**config.mk**
```make
export PLATFORM = ihp-sg13g2
export DESIGN_NAME = game_turn_controller
export DESIGN_NICKNAME = d
export VERILOG_FILES = /design/src/rtl/game_turn_controller.sv
export SDC_FILE = /design/constraint.sdc
export NUM_CORES = 1
export LEC_CHECK = 0
export ABC_CLOCK_PERIOD_IN_PS = 2300
export BUFFER_PORTS_ARGS = -buffer_cell sg13g2_buf_2
export CAP_MARGIN = 20
export CORE_ASPECT_RATIO = 1.25
export CORE_UTILIZATION = 60
export CTS_CLUSTER_SIZE = 7
export DETAILED_ROUTE_END_ITERATION = 10
export PLACE_DENSITY = 0.82
export SLEW_MARGIN = 10
export SYNTH_ARGS = -nofsm -noshare
export SYNTH_HDL_FRONTEND = slang
export SYNTH_SLANG_ARGS = --single-unit
```
**constraint.sdc**
```tcl
create_clock -name clk -period 2.3 [get_ports clk]
set_clock_uncertainty 0.15 [all_clocks]
set_input_delay 0.23 -clock clk [delete_from_list [all_inputs] [get_ports clk]]
set_output_delay 0.23 -clock clk [all_outputs]
set_load 0.01 [all_outputs]
```
**src/rtl/game_turn_controller.sv**
```systemverilog
// Dice-race turn FSM between dice recognition and the UI overlay; pos_valid pulses 2 cycles after an accepted dice strobe.
// No backpressure: strobes outside INTRO/WAIT_DICE/WIN are dropped; WAIT_ANIM waits on turn_done or the timeout.
module game_turn_controller #(
  parameter int FINISH_TILE  = 15,
  parameter int DICE_MAX     = 6,
  parameter int ANIM_TIMEOUT = 2**24
) (
  input  logic       clk,
  input  logic       reset,
  input  logic       start_pulse,
  input  logic       menu_select,
  input  logic       dice_valid,
  input  logic [2:0] dice_value,
  input  logic       turn_done,
  output logic       is_intro_state,
  output logic       dice_ready,
  output logic [3:0] p1_pos,
  output logic [3:0] p2_pos,
  output logic       turn,
  output logic       pos_valid,
  output logic       winner_valid,
  output logic       anim_timeout
);

  localparam int CNT_W = $clog2(ANIM_TIMEOUT + 1);

  typedef enum logic [2:0] {INTRO, WAIT_DICE, MOVE, WAIT_ANIM, WIN} state_t;

  state_t           state_q, state_d;
  logic [2:0]       dice_q, dice_d;
  logic [3:0]       p1_q, p1_d, p2_q, p2_d;
  logic             turn_q, turn_d;
  logic             pos_valid_q, pos_valid_d;
  logic             winner_q, winner_d;
  logic             timeout_q, timeout_d;
  logic             intro_q, intro_d;
  logic             ready_q, ready_d;
  logic [CNT_W-1:0] cnt_q, cnt_d;

  logic [3:0] active_pos;
  logic [4:0] sum;
  logic [3:0] moved;
  logic       done;
  logic       expired;

  always_comb begin
    state_d     = state_q;
    dice_d      = dice_q;
    p1_d        = p1_q;
    p2_d        = p2_q;
    turn_d      = turn_q;
    pos_valid_d = 1'b0;
    winner_d    = winner_q;
    timeout_d   = timeout_q;
    cnt_d       = cnt_q;
    done        = 1'b0;
    expired     = 1'b0;

    active_pos = turn_q ? p2_q : p1_q;
    sum        = {1'b0, active_pos} + {2'b00, dice_q};
    moved      = (sum >= 5'(FINISH_TILE)) ? 4'(FINISH_TILE) : sum[3:0];

    case (state_q)
      INTRO: begin
        if (start_pulse && !menu_select) begin
          p1_d      = '0;
          p2_d      = '0;
          turn_d    = 1'b0;
          timeout_d = 1'b0;
          state_d   = WAIT_DICE;
        end
      end
      WAIT_DICE: begin
        if (dice_valid && (dice_value != 3'd0) && (dice_value <= 3'(DICE_MAX))) begin
          dice_d  = dice_value;
          state_d = MOVE;
        end
      end
      MOVE: begin
        if (turn_q) p2_d = moved;
        else        p1_d = moved;
        pos_valid_d = 1'b1;
        cnt_d       = '0;
        state_d     = WAIT_ANIM;
      end
      WAIT_ANIM: begin
        // The renderer cannot have finished on the cycle it is told about the move.
        done    = turn_done && !pos_valid_q;
        expired = (cnt_q == CNT_W'(ANIM_TIMEOUT - 1));
        if (done || expired) begin
          if (!done) timeout_d = 1'b1;
          if (active_pos == 4'(FINISH_TILE)) begin
            winner_d = 1'b1;
            state_d  = WIN;
          end else begin
            turn_d  = ~turn_q;
            state_d = WAIT_DICE;
          end
        end else begin
          cnt_d = cnt_q + 1'b1;
        end
      end
      WIN: begin
        if (start_pulse) begin
          winner_d = 1'b0;
          p1_d     = '0;
          p2_d     = '0;
          state_d  = INTRO;
        end
      end
      default: state_d = INTRO;
    endcase

    intro_d = (state_d == INTRO);
    ready_d = (state_d == WAIT_DICE);
  end

  always_ff @(posedge clk or posedge reset) begin
    if (reset) begin
      state_q     <= INTRO;
      dice_q      <= '0;
      p1_q        <= '0;
      p2_q        <= '0;
      turn_q      <= 1'b0;
      pos_valid_q <= 1'b0;
      winner_q    <= 1'b0;
      timeout_q   <= 1'b0;
      intro_q     <= 1'b1;
      ready_q     <= 1'b0;
      cnt_q       <= '0;
    end else begin
      state_q     <= state_d;
      dice_q      <= dice_d;
      p1_q        <= p1_d;
      p2_q        <= p2_d;
      turn_q      <= turn_d;
      pos_valid_q <= pos_valid_d;
      winner_q    <= winner_d;
      timeout_q   <= timeout_d;
      intro_q     <= intro_d;
      ready_q     <= ready_d;
      cnt_q       <= cnt_d;
    end
  end

  assign is_intro_state = intro_q;
  assign dice_ready     = ready_q;
  assign p1_pos         = p1_q;
  assign p2_pos         = p2_q;
  assign turn           = turn_q;
  assign pos_valid      = pos_valid_q;
  assign winner_valid   = winner_q;
  assign anim_timeout   = timeout_q;

endmodule

```
==> flow_metrics.tcl <==
set metrics [dict create \
    outcome "completed" \
    num_rows 26 \
    cts_made_buffers 9 \
    grt_pass1_vias 2350 \
    p_per_area_mw_per_mm2 486 \
    power.share.combinational_pct 29.2 \
    grtUsageTotal_pct 8.45 \
    ys_seq_area_share_pct 45.8 \
    cts_tree "done" \
    grt_max_degree 9 \
    end_kind "flip-flop" \
    dieArea_mm2 0.0156 \
    power_uw 2560 \
    synth_top_area_share_pct 45.8 \
    tns_ps 0 \
    seq_power_share_pct 58.1 \
    multi_input_area_mm2 0.00241 \
    grt-ovfl-total 0 \
    netlist_instances 314 \
    p_leak_uw 0.186 \
    place.port_buffers 22 \
    initial_core_util_pct 61.4 \
    peakVddDrop_mv 5.67 \
    ant_nets 0 \
    drv_fanout 0 \
    syn2layout_area_growth_pct 9.50 \
    die_w_um 115 \
    synth_area_leaders "dfrbpq_1 (46%), nand3_1 (5.8%), mux2_1 (5.7%), nand2_1 (4.8%), o21ai_1 (4.7%)" \
    holdPathStages 2 \
    finalMaxSlewViolations 0 \
    reg2reg_slack_ps 380 \
    rsz0062_at_grt "false" \
    dieHeight_um 135 \
    maxSlewHeadroom_pct 86.1 \
    synthesis.nets 323 \
    switching_share_pct 29.9 \
    fin_crit_sh_pct 83.5 \
    hp-class "input pin to flip-flop" \
    ctsResizeCount 0 \
    internal_power_uw 1800 \
    synthesis.area_mm2 0.00481 \
    cp.arrival_ps 1870 \
    finalWeightedCongestion 0.445 \
    core_mm2 0.00783 \
    cp_max_fo 8 \
    rr_startpoint "cnt_q[0]" \
    worst-setup-path-type "flip-flop to flip-flop" \
    hp-start "dice_value[0]" \
    fmax_mhz 521 \
    n_antenna_cell 0 \
    p_switching_uw 766 \
    drc_errors 0 \
    h-tree-depth 3 \
    worstRegToRegCells 7 \
    ys_types 31 \
    num_vias 2461 \
    worst_pin_slew_ps 348 \
    worstReg2RegEnd "winner_valid" \
    cts.sinks 45 \
    worst_hold_path.endpoint "dice_q[0]" \
    final_cell_mix "dfrbpq_1 (45), nand2_1 (32), nand3_1 (31)" \
    clkPwrFrac_pct 12.7 \
    yosys_warnings 1 \
    fin_nets 371 \
    start_kind "flip-flop" \
    cp_data_required_time_ps 2250 \
    clk_pin_slew_ps 50 \
    fin_crit_ps 1920 \
    grt_pass1_wl_um 14600 \
    synth_area_leader_cell "dfrbpq_1" \
    vias_per_cell 6.78 \
    dpl.hpwl_um 6710 \
    ios 23 \
    antenna_found_initial 0 \
    drv_cap 0 \
    finalHoldViolCount 0 \
    clk_latency_ps 230 \
    post_synth.cell_area_avg_um2 15.3 \
    cts_root_buf "buf_4" \
    post_drt_wl_per_cell_um 24.4 \
    seq_area_mm2 0.00220 \
    nWellTaps 0 \
    drtIter0Drc 315 \
    cts_setup_buffers 0 \
    final_common_cell "dfrbpq_1" \
    drt-pass1-iter-count 4 \
    routed_wl_um 8850 \
    fillCellCount 380 \
    cts_buffer_depth 2 \
    synth_flop_cell "dfrbpq_1" \
    setup_viol 0 \
    synth-seq-cells 45 \
    drive_gt1_share_pct 9.92 \
]
[flip-flops by register name, summed over array words and instances, names as in the netlist]
register,flops
anim_timeout,1
cnt_q,25
dice_ready,1
turn,1
pos_valid,1
winner_valid,1
p1_pos,4
dice_q,3
state_q,3
p2_pos,4
is_intro_state,1
[power groups by stage]
stage | sequential [uW] | clock [uW] | combinational (uW)
6_report | 1490 | 325 | 748
5_1_grt | 1510 | 361 | 834
4_1_cts | 1490 | 329 | 744
3_5_place_dp | 1500 | 0 | 741
3_3_place_gp | 1500 | 0 | 714
2_1_floorplan | 1470 | 0 | 511
[worst max path at each step]
stage	from	end	slack (ps)
2_1_floorplan	cnt_q[0]	is_intro_state	640
3_3_place_gp	cnt_q[0]	cnt_q[10]	520
3_5_place_dp	cnt_q[0]	cnt_q[10]	430
4_1_cts	cnt_q[0]	winner_valid	410
5_1_grt	cnt_q[0]	winner_valid	180
6_report	cnt_q[0]	winner_valid	380
[synth_stat cells (6+ instances only)]
| cell | instances |
|---|---|
| nand3_1 | 31 |
| nor3_1 | 10 |
| a21oi_1 | 19 |
| a22oi_1 | 6 |
| and2_1 | 14 |
| nand4_1 | 13 |
| o21ai_1 | 25 |
| buf_1 | 8 |
| inv_1 | 22 |
| nor2_1 | 17 |
| nand2_1 | 32 |
| dfrbpq_1 | 45 |
| nand2b_1 | 8 |
| mux2_1 | 15 |
| or4_1 | 9 |
[cell families (layout without fill, tap and decap cells)]
logic type | Yosys count | count (layout) | synth area share (%)
compound gates | 55 | 55 | 11.1
xor+xnor | 2 | 2 | 0.603
buf+inv | 32 | 81 | 4.19
flops | 45 | 45 | 45.8
mux | 15 | 15 | 5.66
simple gates | 165 | 165 | 32.7
[layout make-up]
class	instances	area share, %
timing repair buffer	47	7.44
clock buffer	9	2.48
sequential	45	41.8
inverter	22	2.27
multi-input combinational	237	45.7
clock inverter	3	0.310
[repair_timing]
action | in CTS | in global routing
endpoints found under the setup margin | 0 | 0
hold buffers | 0 | 1
endpoints found under the hold margin | 0 | 1
[metal layers]
layer	track usage, %	part of all wire, %	routed length, um	vias up
Metal4	0.0913	4.1	364	3
Metal1	-	-	-	1263
Metal5	0	0.34	30	-
Metal3	11.4	40	3560	83
Metal2	23.7	55	4900	1112
[worst max-delay path, cell delays in order, from the launching register on]
cell      delay, ps
dfrbpq_1        240
nand4_1         280
nor4_2          230
nand4_1         210
buf_1           190
nand2_1         150
nand4_1         210
a22oi_1         120
[metrics by stage]
step / cells / hold slack, ps / utilization, % / setup slack (ps) / cell area, um2
floorplan: 314 / 105 / - / 635 / 4810
global placement: 350 / 114 / 65.2 / 519 / 5110
detailed placement: 350 / 122 / 65.2 / 429 / 5110
CTS: 362 / 9.16 / 67.1 / 412 / 5250
global route: 363 / 30.1 / 67.3 / 179 / 5270
finish: 363 / 56.1 / 67.3 / 381 / 5270
No activity file was read; power rests on OpenSTA's default activity.
